--- config.mk ---
export PLATFORM = ihp-sg13g2
export DESIGN_NAME = scroll_addr_gen
export DESIGN_NICKNAME = d
export VERILOG_FILES = /design/src/rtl/scroll_addr_gen.sv
export SDC_FILE = /design/constraint.sdc
export NUM_CORES = 1
export LEC_CHECK = 0
export BUFFER_PORTS_ARGS = -buffer_cell sg13g2_buf_4
export CORE_ASPECT_RATIO = 2
export CORE_UTILIZATION = 60
export DETAILED_ROUTE_END_ITERATION = 7
export PLACE_DENSITY_LB_ADDON = 0.12
export SYNTH_ARGS = -nofsm -noshare
export SYNTH_HDL_FRONTEND = slang
export SYNTH_SLANG_ARGS = --single-unit
--- constraint.sdc ---
create_clock -name clk -period 6.9 [get_ports clk]
set_clock_uncertainty 0.2 [all_clocks]
set_input_delay 1.035 -clock clk [delete_from_list [all_inputs] [get_ports clk]]
set_output_delay 1.035 -clock clk [all_outputs]
set_load 0.005 [all_outputs]
--- src/rtl/scroll_addr_gen.sv ---
// Framebuffer address generator with 2-D wrap-around scroll.
// Maps VGA scan coordinates to a downscaled image address.
module scroll_addr_gen #(
  parameter int unsigned IMG_W       = 320,
  parameter int unsigned IMG_H       = 240,
  parameter int unsigned SCALE_SHIFT = 1,
  parameter int unsigned ADDR_W      = 17,
  parameter int unsigned FRAME_DIV   = 1
) (
  input  logic              clk,
  input  logic              rst,
  input  logic [9:0]        h_cnt,
  input  logic [9:0]        v_cnt,
  input  logic              frame_tick,
  input  logic              toggle_pulse,
  input  logic              clr_pulse,
  input  logic [1:0]        dir,
  input  logic [3:0]        step,
  output logic [ADDR_W-1:0] pixel_addr,
  output logic              running,
  output logic [8:0]        x_off,
  output logic [8:0]        y_off
);

  localparam int unsigned DIV_W =
    (FRAME_DIV > 1) ? $clog2(FRAME_DIV) : 1;
  localparam logic [DIV_W-1:0] DIV_MAX = DIV_W'(FRAME_DIV - 1);
  localparam logic [9:0]  W10 = 10'(IMG_W);
  localparam logic [9:0]  H10 = 10'(IMG_H);
  localparam logic [10:0] W11 = 11'(IMG_W);
  localparam logic [10:0] H11 = 11'(IMG_H);

  typedef enum logic {PAUSE = 1'b0, RUN = 1'b1} state_t;

  state_t            state_q, state_d;
  logic [DIV_W-1:0]  div_q, div_d;
  logic [8:0]        x_q, x_d, y_q, y_d;
  logic [ADDR_W-1:0] addr_q, addr_d;
  logic              step_evt;
  logic [9:0]        step10, xs, ys;
  logic [9:0]        sx, sy;
  logic [10:0]       px, py;

  assign step10 = {6'd0, step};

  // Run/pause FSM, divider and scroll offset next-state logic.
  always_comb begin
    state_d  = state_q;
    div_d    = div_q;
    x_d      = x_q;
    y_d      = y_q;
    step_evt = 1'b0;
    xs       = {1'b0, x_q};
    ys       = {1'b0, y_q};
    if (toggle_pulse) begin
      state_d = (state_q == RUN) ? PAUSE : RUN;
    end
    if (clr_pulse) begin
      div_d = '0;
      x_d   = '0;
      y_d   = '0;
    end else if (state_q == RUN && frame_tick) begin
      if (div_q == DIV_MAX) begin
        div_d    = '0;
        step_evt = 1'b1;
      end else begin
        div_d = div_q + 1'b1;
      end
    end
    if (step_evt) begin
      unique case (dir)
        2'd0: begin
          ys = {1'b0, y_q} + step10;
          if (ys >= H10) ys = ys - H10;
          y_d = ys[8:0];
        end
        2'd1: begin
          if ({1'b0, y_q} >= step10) ys = {1'b0, y_q} - step10;
          else ys = {1'b0, y_q} + H10 - step10;
          y_d = ys[8:0];
        end
        2'd2: begin
          xs = {1'b0, x_q} + step10;
          if (xs >= W10) xs = xs - W10;
          x_d = xs[8:0];
        end
        default: begin
          if ({1'b0, x_q} >= step10) xs = {1'b0, x_q} - step10;
          else xs = {1'b0, x_q} + W10 - step10;
          x_d = xs[8:0];
        end
      endcase
    end
  end

  // Downscale scan position, add scroll offset with wrap, linearise.
  always_comb begin
    sx = h_cnt >> SCALE_SHIFT;
    sy = v_cnt >> SCALE_SHIFT;
    px = {1'b0, sx} + {2'b0, x_q};
    py = {1'b0, sy} + {2'b0, y_q};
    if (px >= W11) px = px - W11;
    if (py >= H11) py = py - H11;
    if (sx < W10 && sy < H10) begin
      addr_d = ADDR_W'(py) * ADDR_W'(IMG_W) + ADDR_W'(px);
    end else begin
      addr_d = '0;
    end
  end

  // State, divider, offset and address registers.
  always_ff @(posedge clk or posedge rst) begin
    if (rst) begin
      state_q <= PAUSE;
      div_q   <= '0;
      x_q     <= '0;
      y_q     <= '0;
      addr_q  <= '0;
    end else begin
      state_q <= state_d;
      div_q   <= div_d;
      x_q     <= x_d;
      y_q     <= y_d;
      addr_q  <= addr_d;
    end
  end

  assign pixel_addr = addr_q;
  assign running    = (state_q == RUN);
  assign x_off      = x_q;
  assign y_off      = y_q;

endmodule

# Word level (Yosys, flattened, before mapping)
# Cells that the tools add are included.
dict set report word_totals {
  regBits 37
  latch_bits 0
  ram_bits 0
  romBits 0
  inputBits 31
  output_inout_bits 36
  wordCells 57
  memories 0
}
dict set report classes {
  add_sub_neg 16
  n_mul 1
  div_mod_pow 0
  magnitude_cmp 8
  eq_ne 2
  n_shift 0
  mux 20
  n_bitwise 0
  n_reduce_logical 5
}
# op count
set ops {}
lappend ops {{$mux 9} 8}
lappend ops {{$pmux 9 s2} 2}
lappend ops {{$sub 9x4->9} 4}
lappend ops {{$mux 11} 2}
lappend ops {{$add 9x4->10} 2}
lappend ops {{$add 9x9->10} 2}
lappend ops {{$ge 10x8->1 const B} 2}
lappend ops {{$ge 10x9->1 const B} 2}
lappend ops {{$ge 9x4->1} 2}
lappend ops {{$add 17x11->17} 1}
lappend ops {{$mux 17} 1}
lappend ops {{$mul 11x3->11 const B} 1}
lappend ops {{$sub 10x8->11 const B} 1}
lappend ops {{$sub 10x9->11 const B} 1}
lappend ops {{$add 9x8->9 const B} 1}
lappend ops {{$add 9x9->9 const B} 1}
lappend ops {{$lt 9x8->1 const B} 1}
lappend ops {{$lt 9x9->1 const B} 1}
lappend ops {{$sub 9x8->9 const B} 1}
lappend ops {{$sub 9x9->9 const B} 1}
lappend ops {{$mux 1} 7}
lappend ops {{$eq 2x1->1 const B} 1}
lappend ops {{$eq 2x2->1 const B} 1}
lappend ops {{$logic_and 1x1->1} 2}
lappend ops {{4 further kinds} 4}

# Logic depth before layout (Yosys ltp)
# Gate-level depths: netlist (run 1).
dict set report depth {
  ltp_word 6
  depth_mapped 19
  ltp_nobuf 13
}

# Worst setup path after synthesis (run 1)
# OpenSTA, ideal clock, no wires.
dict set report synth_path {
  path_type {input to register}
  start {in v_cnt[1]}
  end {reg addr_q[16], in the netlist pixel_addr[16]}
  setup_time_ps 125
  arrival_time_ps 3379
  required_ps 6575
  path_slack_ps 3195
  path_stages 17
  n_path_buf 4
  cell_sequence {nand3_1 -> a221oi_1 -> a221oi_1 -> buf_4 -> a221oi_1 -> and4_1 -> buf_8 -> a221oi_1 -> buf_4 -> o21ai_1 -> xnor2_1 -> nand3_1 -> a21o_1 -> a221oi_1 -> buf_2 -> and4_1 -> nor3_2}
}
dict set report synth_via {
  elab_chain_len 6
  word_cells_on_any_way 9
  classes_between {add/sub: 3; mul: 1; order compare: 2; mux: 2; reduce/logical: 1}
}
# element line_no
set synth_rtl {}
lappend synth_rtl {{start: declaration} 13} ;# input logic [9:0] v_cnt,
lappend synth_rtl {{$add 9x9->10} 101} ;# py = {1'b0, sy} + {2'b0, y_q};
lappend synth_rtl {{$sub 10x8->11 / $ge 10x8->1 (equally long branches)} 103} ;# if (py >= H11) py = py - H11;
lappend synth_rtl {{$mux 11} 103}
lappend synth_rtl {{$mul 11x3->11} 105} ;# addr_d = ADDR_W'(py) * ADDR_W'(IMG_W) + ADDR_W'(px);
lappend synth_rtl {{$add 17x11->17} 105}
lappend synth_rtl {{$mux 17 *} 104} ;# if (sx < W10 && sy < H10) begin
lappend synth_rtl {{via addr_d[16]} 38} ;# logic [ADDR_W-1:0] addr_q, addr_d;
lappend synth_rtl {{end signal: assignment} 124} ;# addr_q <= addr_d;
lappend synth_rtl {{end: declaration} 38}
# Mark *: on every way through the listed nets, which the timed path passes. The rest lies on a longest branch.
# A chain may end at the register's enable or synchronous reset.

# Worst setup path in the final report (run 1)
# Ends and elaborated chain as after synthesis.

==> metrics.md, run 1 <==
| Metric | Value |
|---|---|
| Outcome | `finished clean` |
| # resized after CTS | `0` |
| Sequential share of the synthesized area | `21.3%` |
| Hold WS | `0.139 ns` |
| Global-route wire length before repair | `28500 microns` |
| Mapped Cells | `695` |
| Filler Cells Inserted | `733` |
| TritonRoute pass-1 iters | `5` |
| Routability cong. | `0.515` |
| H-tree depth | `3` |
| Placed standard-cell area | `8930 sq um` |
| P_sw | `293 uW` |
| Port-buffer cells | `64` |
| Final Setup Violations | `0` |
| Avg Inst Size Synth | `11.9 sq um` |
| Area Growth Syn to Fin | `10.9%` |
| Most frequent cells in the layout | `104 x nor2_1, 64 x nand2_1, 64 x buf_4` |
| Die area | `23700 sq um` |
| Tot GR Track Use | `10.5%` |
| DR WL/cell | `23.5 microns` |
| Non-filler cells, final | `749` |
| Crit path time final | `4.51 ns` |
| Metal4 wire len | `1310 microns` |
| Post-DP HPWL | `14700 microns` |
| Synth Warn # | `1` |
| Most common cell after layout, fill and taps aside | `nor2_1` |
| Final period util | `65.4%` |
| Cell area after synthesis | `8270 sq um` |
| Seq cells post-synth | `36` |
| Mean number of vias per cell | `6.72` |
| Nets@finish | `778` |
| Max VDD drop | `0.705 mV` |
| Chip height | `201 microns` |
| Largest net degree at the start of global routing | `9` |
| Tightest Pin Transition | `0.564 ns` |
| CP max FO | `8` |
| Antenna cells | `0` |
| Internal | `588 uW` |
| Crit end category | `register` |
| Combinational Power Share | `43.9%` |
| Final Hold Viols | `0` |
| Initial DRC Count | `410` |
| Number of global-route vias before repair | `4456` |
| Tap Count | `0` |
| Die width | `118 microns` |
| Initial Util | `61.6%` |
| I/O pins | `67` |
| Fin. max-slew vios | `0` |
| Total power | `882 uW` |
| Post-CTS Setup Inserts | `0` |
| Post-route cell area | `9170 sq um` |
| Clock Latency Late Sink | `0.17 ns` |
| Max-slew headroom | `77.5%` |
| Root Driver | `buf_8` |
| ANT nets after route | `0` |
| Switching share of power | `33.2%` |
| Data required time of the worst path | `6.75 ns` |
| Share of layout cells above drive strength 1 | `10.1%` |
| Crit path DAT | `4.36 ns` |
| GRT overflow | `0` |
| DP Cell Count | `736` |
| Initial antenna violation count | `0` |
| Clock Sink Count | `36` |
| FP Rows | `43` |
| Clock slew at reported path FFs | `0.03 ns` |
| Setup TNS | `0 ns` |
| Power share of the clock group | `17.7%` |
| PwrDens | `96.2 nW/um^2` |
| Worst Setup Path Type | `in2reg` |
| P_leak | `0.308 uW` |
| Metal3 wire len | `5840 microns` |
| Pins over their fanout limit | `0` |
| Vias | `5035` |
| TritonCTS buffer count | `9` |
| RSZ-0062 raised after global routing | `no` |
| DRT Metal2 WL | `10500 microns` |
| # hold bufs at CTS | `0` |
| Mapped Nets | `726` |
| Routed wire length | `17600 microns` |
| Sequential share of power | `38.4%` |
| Hold WC Path Type | `reg2reg` |
| Max Freq | `222 MHz` |
| Post-route DRC | `0` |
| Bufs on Longest Clock Path | `2` |
| CTS tree | `done` |
| MaxCap Viol Count | `0` |
| CP Launch Type | `primary input` |
| Cell variety after synth | `33` |
| Core Region | `13400 sq um` |
## worst max-delay path, cell delays in order
cell      delay [ns]
buf_4           0.07
a21oi_1         0.12
a221oi_1        0.17
a221oi_1        0.52
o21ai_1         0.31
a221oi_1        0.36
buf_1           0.21
nor2_1          0.07
a21oi_2         0.15
xnor2_1         0.32
nand3_1         0.14
a21o_1          0.14
a221oi_1        0.41
a221oi_1        0.22
nor3_2          0.11
## final cells by class
cell class	instances	area (sq um)	area share, %
multi-input combinational	578	5860	63.9
sequential	36	1760	19.2
timing repair buffer	102	1200	13.1
clock buffer	9	212	2.32
inverter	20	109	1.19
clock inverter	4	21.8	0.237
## metrics by stage
stage	setup slack (ns)	utilization [%]
floorplan	3.20	-
CTS	2.51	68.3
finish	2.39	68.3
detailed placement	2.31	66.6
global route	2.15	68.3
global placement	2.39	66.6
## kinds of logic (layout without fill, tap and decap cells)
family / count (synthesis) / after routing / share of synthesized area (%)
AND/OR/NAND/NOR: 309 / 309 / 32.0
AO/OA/AOI/OAI: 179 / 179 / 22.7
XOR/XNOR: 82 / 82 / 14.4
buffers and inverters: 81 / 135 / 7.85
flip-flops: 36 / 36 / 21.3
multiplexers: 8 / 8 / 1.76
## state kept, by name, summed over array words and instances, names as in the netlist
register and cells:
pixel_addr 17, running 1, y_off 9, x_off 9
## path summary, 6_finish.rpt
check                                         start                        to  slack (ns)  cells past startpoint
worst min register to register  running$_DFFE_PP0P_       running$_DFFE_PP0P_        0.14                      1
worst max register to register   y_off[1]$_DFF_PP0_  pixel_addr[16]$_DFF_PP0_        3.06                     14
min in group asynchronous                       rst   pixel_addr[5]$_DFF_PP0_        0.95                      2
worst min-delay path            running$_DFFE_PP0P_       running$_DFFE_PP0P_        0.14                      1
worst max-delay path                       v_cnt[1]  pixel_addr[16]$_DFF_PP0_        2.39                     15
max in group asynchronous                       rst        y_off[2]$_DFF_PP0_        5.02                      4
## synth_stat cells
library cell  number  area share, %
nand3_1           22            2.4
a21o_1            25            3.8
nor4_1             6           0.79
buf_16             1           0.55
dfrbpq_1          36             21
nor2b_1           10            1.1
xnor2_1           54            9.5
nand4_1           10            1.3
and2_1            12            1.3
o21ai_1           61            6.7
buf_2              3           0.33
xor2_1            28            4.9
nand3b_1           3           0.46
or2_1             12            1.3
mux2_1             8            1.8
and3_1             7            1.1
a21oi_2            1           0.18
nor3_2             1           0.20
and4_1             6            1.1
or4_1              5           0.88
nor2_1           104            9.1
nor3_1            29            3.2
nand2b_1          13            1.4
nor2_2             1           0.13
buf_4              3           0.53
buf_1             52            4.6
a221oi_1          23            4.0
a21oi_1           53            5.8
or3_1              4           0.61
nand2_1           64            5.6
a22oi_1           16            2.1
buf_8              2           0.57
inv_1             20            1.3
## power by group through the flow
stage,combinational (uW),clock [uW],sequential [uW]
after floorplan,286,0,335
after global placement,369,0,340
after detailed placement,381,0,341
after CTS,383,160,339
after global routing,426,168,341
final,387,156,339
## metal layers
layer	GRT usage, %	part of all wire [%]	vias to the layer above
Metal5	0	0	-
Metal4	0.385	7.4	0
Metal3	11.6	33	238
Metal2	33.0	59	2260
Metal1	-	-	2537
No activity file was read; power rests on OpenSTA's default activity.
==> run 2, diff against run 1 <==
- CORE_UTILIZATION: 60 -> 55
- clock period: 6.9 -> 3.7 ns (I/O delays scaled with it)
==> metrics.md, run 2 (synthesis gave the netlist of run 1 again) <==
| Metric | Value |
|---|---|
| # resized after CTS | `0 (unchanged)` |
| Clock slew at reported path FFs | `0.03 ns (about the same)` |
| Hold WC Path Type | `reg2reg` |
| Crit path DAT | `3.30 ns (-1.06 ns)` |
| Post-route DRC | `0 (unchanged)` |
| # hold bufs at CTS | `0 (unchanged)` |
| Antenna cells | `0 (unchanged)` |
| Hold EP | `running$_DFFE_PP0P_` |
| Global-route wire length before repair | `29500 microns (+3.8%)` |
| Fin. max-slew vios | `0 (unchanged)` |
| Crit path time final | `3.45 ns` |
| Pins over their fanout limit | `0 (unchanged)` |
| Max VDD drop | `1.79 mV (+150%)` |
| Filler Cells Inserted | `858 (+17%)` |
| Footprint of the multi-input gates | `5860 sq um (unchanged)` |
| Vias | `5086 (+1.0%)` |
| MaxCap Viol Count | `0 (unchanged)` |
| Routability cong. | `0.504 (-2.3%)` |
| Critical path's largest stage delay | `0.30 ns (-0.22 ns)` |
| Max Freq | `290 MHz` |
| Root Driver | `buf_8` |
| Clock Sink Count | `36 (unchanged)` |
| Finished Core Util | `63.2% (-5.1 points)` |
| Worst path depth | `16 (+1)` |
| DRT Metal2 WL | `10800 microns (+3.1%)` |
| Chip height | `208 microns (+3.7%)` |
| Max FFs per register | `17 (unchanged)` |
| Most frequent cells in the layout | `104 x nor2_1, 64 x nand2_1, 64 x buf_4` |
| Final Setup Violations | `0 (unchanged)` |
| Port-buffer cells | `64 (unchanged)` |
| Non-filler cells, final | `766 (+2.3%)` |
| CTS tree | `done` |
| Worst Setup Path Type | `in2reg` |
| I/O pins | `67 (unchanged)` |
| Setup TNS | `0 ns (unchanged)` |
| Number of global-route vias before repair | `4626 (+3.8%)` |
| Mean number of vias per cell | `6.64 (-1.2%)` |
| TritonRoute pass-1 iters | `4 (-1)` |
| Outcome | `finished clean` |
| Tightest Pin Transition | `0.480 ns (-0.0831 ns)` |
| DR WL/cell | `24.0 microns (+1.8%)` |
| Die area | `25400 sq um (+6.9%)` |
| Initial Util | `56.3% (-5.4 points)` |
| Die width | `122 microns (+3.1%)` |
| Post-DP HPWL | `15500 microns (+5.0%)` |
| Max-slew headroom | `80.8% (+3.3 points)` |
| Core Region | `14700 sq um (+9.5%)` |
| ANT nets after route | `0 (unchanged)` |
| Reg2Reg Launch Point | `x_off[3]$_DFF_PP0_` |
| Reg-to-reg slack, setup | `0.40 ns (-2.66 ns)` |
| Most common cell after layout, fill and taps aside | `nor2_1` |
| Bufs on Longest Clock Path | `2 (unchanged)` |
| Largest net degree at the start of global routing | `9 (unchanged)` |
| RR Endpoint | `pixel_addr[13]$_DFF_PP0_` |
| Data required time of the worst path | `3.55 ns (-3.20 ns)` |
| P_leak | `0.376 uW (+22%)` |
| RSZ-0062 raised after global routing | `no` |
| CP Launch Type | `primary input` |
| Share of layout cells above drive strength 1 | `9.92% (-0.23 points)` |
| CP max FO | `6 (-2)` |
| Worst path slowest cell | `a221oi_1` |
| Hold WS | `0.131 ns (-0.00814 ns)` |
| Hold Startpoint | `running$_DFFE_PP0P_` |
| Tot GR Track Use | `10.1% (-0.36 points)` |
| Worst Path Buf+Inv | `3 (+1)` |
| DP Cell Count | `753 (+2.3%)` |
| Crit end category | `register` |
| GRT overflow | `0 (unchanged)` |
| Final period util | `93.3%` |
| Most used cell, CP | `a221oi_1` |
| Tap Count | `0 (unchanged)` |
| Metal3 wire len | `6000 microns (+2.6%)` |
| Clock Latency Late Sink | `0.17 ns (about the same)` |
| H-tree depth | `3 (unchanged)` |
| Worst Slack Setup Final | `0.249 ns (-2.14 ns)` |
| CP top delay family | `compound AO/OA/AOI/OAI gates` |
| Metal4 wire len | `1560 microns (+19%)` |
| Hold path cells | `1 (unchanged)` |
| Register-to-Register Path Depth | `15 (+1)` |
| Worst path cell trace | `buf_4, nand3_1, a221oi_1, a221oi_1, a221oi_1, and4_1, a221oi_1, buf_1, nor2_1, mux2_1, a21oi_1, a221oi_1, buf_1, mux2_1, and4_1, a21oi_1` |
| Area Growth Syn to Fin | `12.4%` |
| Initial DRC Count | `408 (-0.49%)` |
| Top sig layer | `Metal4` |
| TritonCTS buffer count | `9 (unchanged)` |
| Seq. cell area | `1760 sq um (unchanged)` |
| Nets@finish | `795 (+2.2%)` |
| FP Rows | `45 (+4.7%)` |
| Initial antenna violation count | `0 (unchanged)` |
| Routed wire length | `18400 microns (+4.1%)` |
| Post-CTS Setup Inserts | `0 (unchanged)` |
| Pre-CTS WS | `0.0615 ns (-2.24 ns)` |
| PwrDens | `178 nW/um^2 (+86%)` |
| Final Hold Viols | `0 (unchanged)` |
## run 2: changes by cell type in the layout (fill, tap and decap cells not counted)
| cell | change |
|---|---|
| buf_1 | +17 |
## run 2: report_power, final
group          switching (uW)  internal, uW  total [uW]
clock                     111           182         293
combinational             409           322         732
sequential               29.0           605         634
## run 2: area by class of cell
cell class | count | area share [%]
clock buffers | 9 | 2.28
clock inverters | 4 | 0.234
inverters | 20 | 1.17
multi-input cells | 578 | 63.0
flip-flops and latches | 36 | 19.0
repair buffers | 119 | 14.3
## run 2: worst max path at each step
stage | start | endpoint | slack, ns
final | v_cnt[1] | pixel_addr[13]$_DFF_PP0_ | 0.25
after floorplan | v_cnt[1] | pixel_addr[16]$_DFF_PP0_ | 0.48
after global placement | v_cnt[1] | pixel_addr[13]$_DFF_PP0_ | 0.12
after CTS | v_cnt[1] | pixel_addr[13]$_DFF_PP0_ | 0.25
after global routing | v_cnt[1] | pixel_addr[16]$_DFF_PP0_ | 0.006
after detailed placement | v_cnt[1] | pixel_addr[13]$_DFF_PP0_ | 0.06
## run 2: routing by layer
| layer | track usage, % | vias to the layer above |
|---|---|---|
| Metal1 | - | 2568 |
| Metal2 | 30.5 | 2248 |
| Metal3 | 11.6 | 270 |
| Metal4 | 0.453 | 0 |
| Metal5 | 0 | - |
## run 2: per-stage QoR
| stage | power, uW | cell area, sq um |
|---|---|---|
| after floorplan | 1160 | 8270 |
| after global placement | 1340 | 9060 |
| after detailed placement | 1360 | 9060 |
| after CTS | 1660 | 9290 |
| after global routing | 1760 | 9290 |
| final | 1660 | 9290 |
==> run 3, diff against run 2 <==
- PLACE_DENSITY_LB_ADDON: 0.12 -> 0.05
==> metrics.md, run 3 (synthesis gave the netlist of run 1 again) <==
| Metric | Value |
|---|---|
| Final period util | `90.9% (-2.3 points)` |
| Most frequent cells in the layout | `104 x nor2_1, 64 x nand2_1, 64 x buf_4` |
| Max FFs per register | `17 (unchanged)` |
| CTS tree | `done` |
| Clock Latency Late Sink | `0.17 ns (about the same)` |
| Port-buffer cells | `64 (unchanged)` |
| Max Freq | `297 MHz (+2.6%)` |
| Die area | `25400 sq um (unchanged)` |
| PwrDens | `179 nW/um^2 (about the same)` |
| H-tree depth | `3 (unchanged)` |
| Switching share of power | `33.3% (+0.14 points)` |
| Worst Setup Path Type | `in2reg` |
| Clock slew at reported path FFs | `0.03 ns (about the same)` |
| Fin. max-slew vios | `0 (unchanged)` |
| Crit path DAT | `3.20 ns (-0.10 ns)` |
| Pins over their fanout limit | `0 (unchanged)` |
| Die width | `122 microns (unchanged)` |
| Global-route wire length before repair | `29800 microns (+0.97%)` |
| TritonRoute pass-1 iters | `4 (unchanged)` |
| Tot GR Track Use | `10.3% (+0.19 points)` |
| Clock Sink Count | `36 (unchanged)` |
| Root Driver | `buf_8` |
| CP max FO | `8 (+2)` |
| Core Region | `14700 sq um (unchanged)` |
| Post-route cell area | `9310 sq um (+0.23%)` |
| Largest net degree at the start of global routing | `9 (unchanged)` |
| RSZ-0062 raised after global routing | `no` |
| P_leak | `0.374 uW (-0.54%)` |
| Initial Util | `56.3% (unchanged)` |
| Setup TNS | `0 ns (unchanged)` |
| Worst Slack Setup Final | `0.335 ns (+0.0866 ns)` |
| Initial antenna violation count | `0 (unchanged)` |
| P_sw | `554 uW (+0.76%)` |
| Post-route DRC | `0 (unchanged)` |
| Crit path time final | `3.36 ns (-0.0866 ns)` |
| CP Launch Type | `primary input` |
| Share of layout cells above drive strength 1 | `9.88% (-0.039 points)` |
| Number of global-route vias before repair | `4692 (+1.4%)` |
| DR WL/cell | `24.2 microns (+1.1%)` |
| Metal3 wire len | `5920 microns (-1.3%)` |
| Final Hold Viols | `0 (unchanged)` |
| I/O pins | `67 (unchanged)` |
| Top sig layer | `Metal5` |
| Area Growth Syn to Fin | `12.6%` |
| Chip height | `208 microns (unchanged)` |
| ANT nets after route | `0 (unchanged)` |
| DRT Metal2 WL | `10800 microns (about the same)` |
| Routed wire length | `18600 microns (+1.4%)` |
| Finished Core Util | `63.4% (+0.15 points)` |
| Vias | `5153 (+1.3%)` |
| Pre-CTS WS | `0.165 ns (+0.104 ns)` |
| MaxCap Viol Count | `0 (unchanged)` |
| Internal | `1110 uW (+0.11%)` |
| # resized after CTS | `0 (unchanged)` |
| TritonCTS buffer count | `9 (unchanged)` |
| Crit end category | `register` |
| Reg-to-reg slack, setup | `0.49 ns (+0.09 ns)` |
| Tap Count | `0 (unchanged)` |
| Routability cong. | `0.524 (+4.1%)` |
| Antenna cells | `0 (unchanged)` |
| Mean number of vias per cell | `6.70 (+0.92%)` |
| Combinational Power Share | `44.2% (about the same)` |
| Metal4 wire len | `1900 microns (+22%)` |
| Post-CTS Setup Inserts | `0 (unchanged)` |
| Sequential share of power | `38.0% (-0.2 points)` |
| Post-DP HPWL | `15600 microns (+0.68%)` |
| Nets@finish | `798 (+0.38%)` |
| Most common cell after layout, fill and taps aside | `nor2_1` |
| Final Setup Violations | `0 (unchanged)` |
| Outcome | `finished clean` |
| Bufs on Longest Clock Path | `2 (unchanged)` |
| Total power | `1660 uW (+0.33%)` |
| Max-slew headroom | `85.4% (+4.6 points)` |
| Data required time of the worst path | `3.53 ns (-0.02 ns)` |
| Placed standard-cell area | `9080 sq um (+0.24%)` |
| GRT overflow | `0 (unchanged)` |
| Tightest Pin Transition | `0.366 ns (-0.114 ns)` |
| Initial DRC Count | `549 (+35%)` |
| Hold WC Path Type | `reg2reg` |
| Max VDD drop | `2.19 mV (+22%)` |
| FP Rows | `45 (unchanged)` |
| # hold bufs at CTS | `0 (unchanged)` |
| Power share of the clock group | `17.8% (about the same)` |
==> run 3: changes by cell type in the layout (fill, tap and decap cells not counted) <==
| cell | delta |
|---|---|
| buf_1 | +3 |
==> run 3: per-layer routing <==
metal   vias up  GRT usage (%)
Metal1     2579              -
Metal2     2274           31.3
Metal3      298           11.2
Metal4        2          0.888
Metal5        -              0
==> run 3: stage by stage <==
step	hold slack, ns	std cells
4_1_cts	0.120	769
3_3_place_gp	0.103	756
5_1_grt	0.135	769
3_5_place_dp	0.112	756
6_report	0.124	769
2_1_floorplan	0.0923	695
==> run 3: path summary, 6_finish.rpt <==
check,startpoint,endpoint,depth (start not counted)
max,v_cnt[1],pixel_addr[15]$_DFF_PP0_,16
min,running$_DFFE_PP0P_,running$_DFFE_PP0P_,1
max reg2reg,y_off[1]$_DFF_PP0_,pixel_addr[15]$_DFF_PP0_,16
min reg2reg,running$_DFFE_PP0P_,running$_DFFE_PP0P_,1
max in group asynchronous,rst,y_off[7]$_DFF_PP0_,5
min in group asynchronous,rst,pixel_addr[8]$_DFF_PP0_,2
==> run 3: cell type report <==
class,instances,area (sq um)
clock buffers,9,212
clock inverters,4,21.8
fillers,847,5380
inverters,20,109
multi-input cells,578,5860
flip-flops and latches,36,1760
repair buffers,122,1350
==> run 3: power groups by stage <==
stage | clock, uW | combinational (uW) | sequential, uW
after detailed placement | 0 | 730 | 637
final | 296 | 736 | 632
after global placement | 0 | 708 | 636
after global routing | 320 | 813 | 636
after CTS | 304 | 733 | 632
after floorplan | 0 | 534 | 624
==> run 3: worst max-delay path, cell delays in order <==
cell	delay [ns]
buf_4	0.08
nand3_1	0.14
a221oi_1	0.23
a221oi_1	0.13
buf_1	0.18
a221oi_1	0.37
nor2_1	0.25
xnor2_1	0.14
nor4_1	0.16
a21o_1	0.20
nand3_1	0.11
a21o_1	0.13
a221oi_1	0.12
buf_1	0.17
or4_1	0.11
nand4_1	0.11
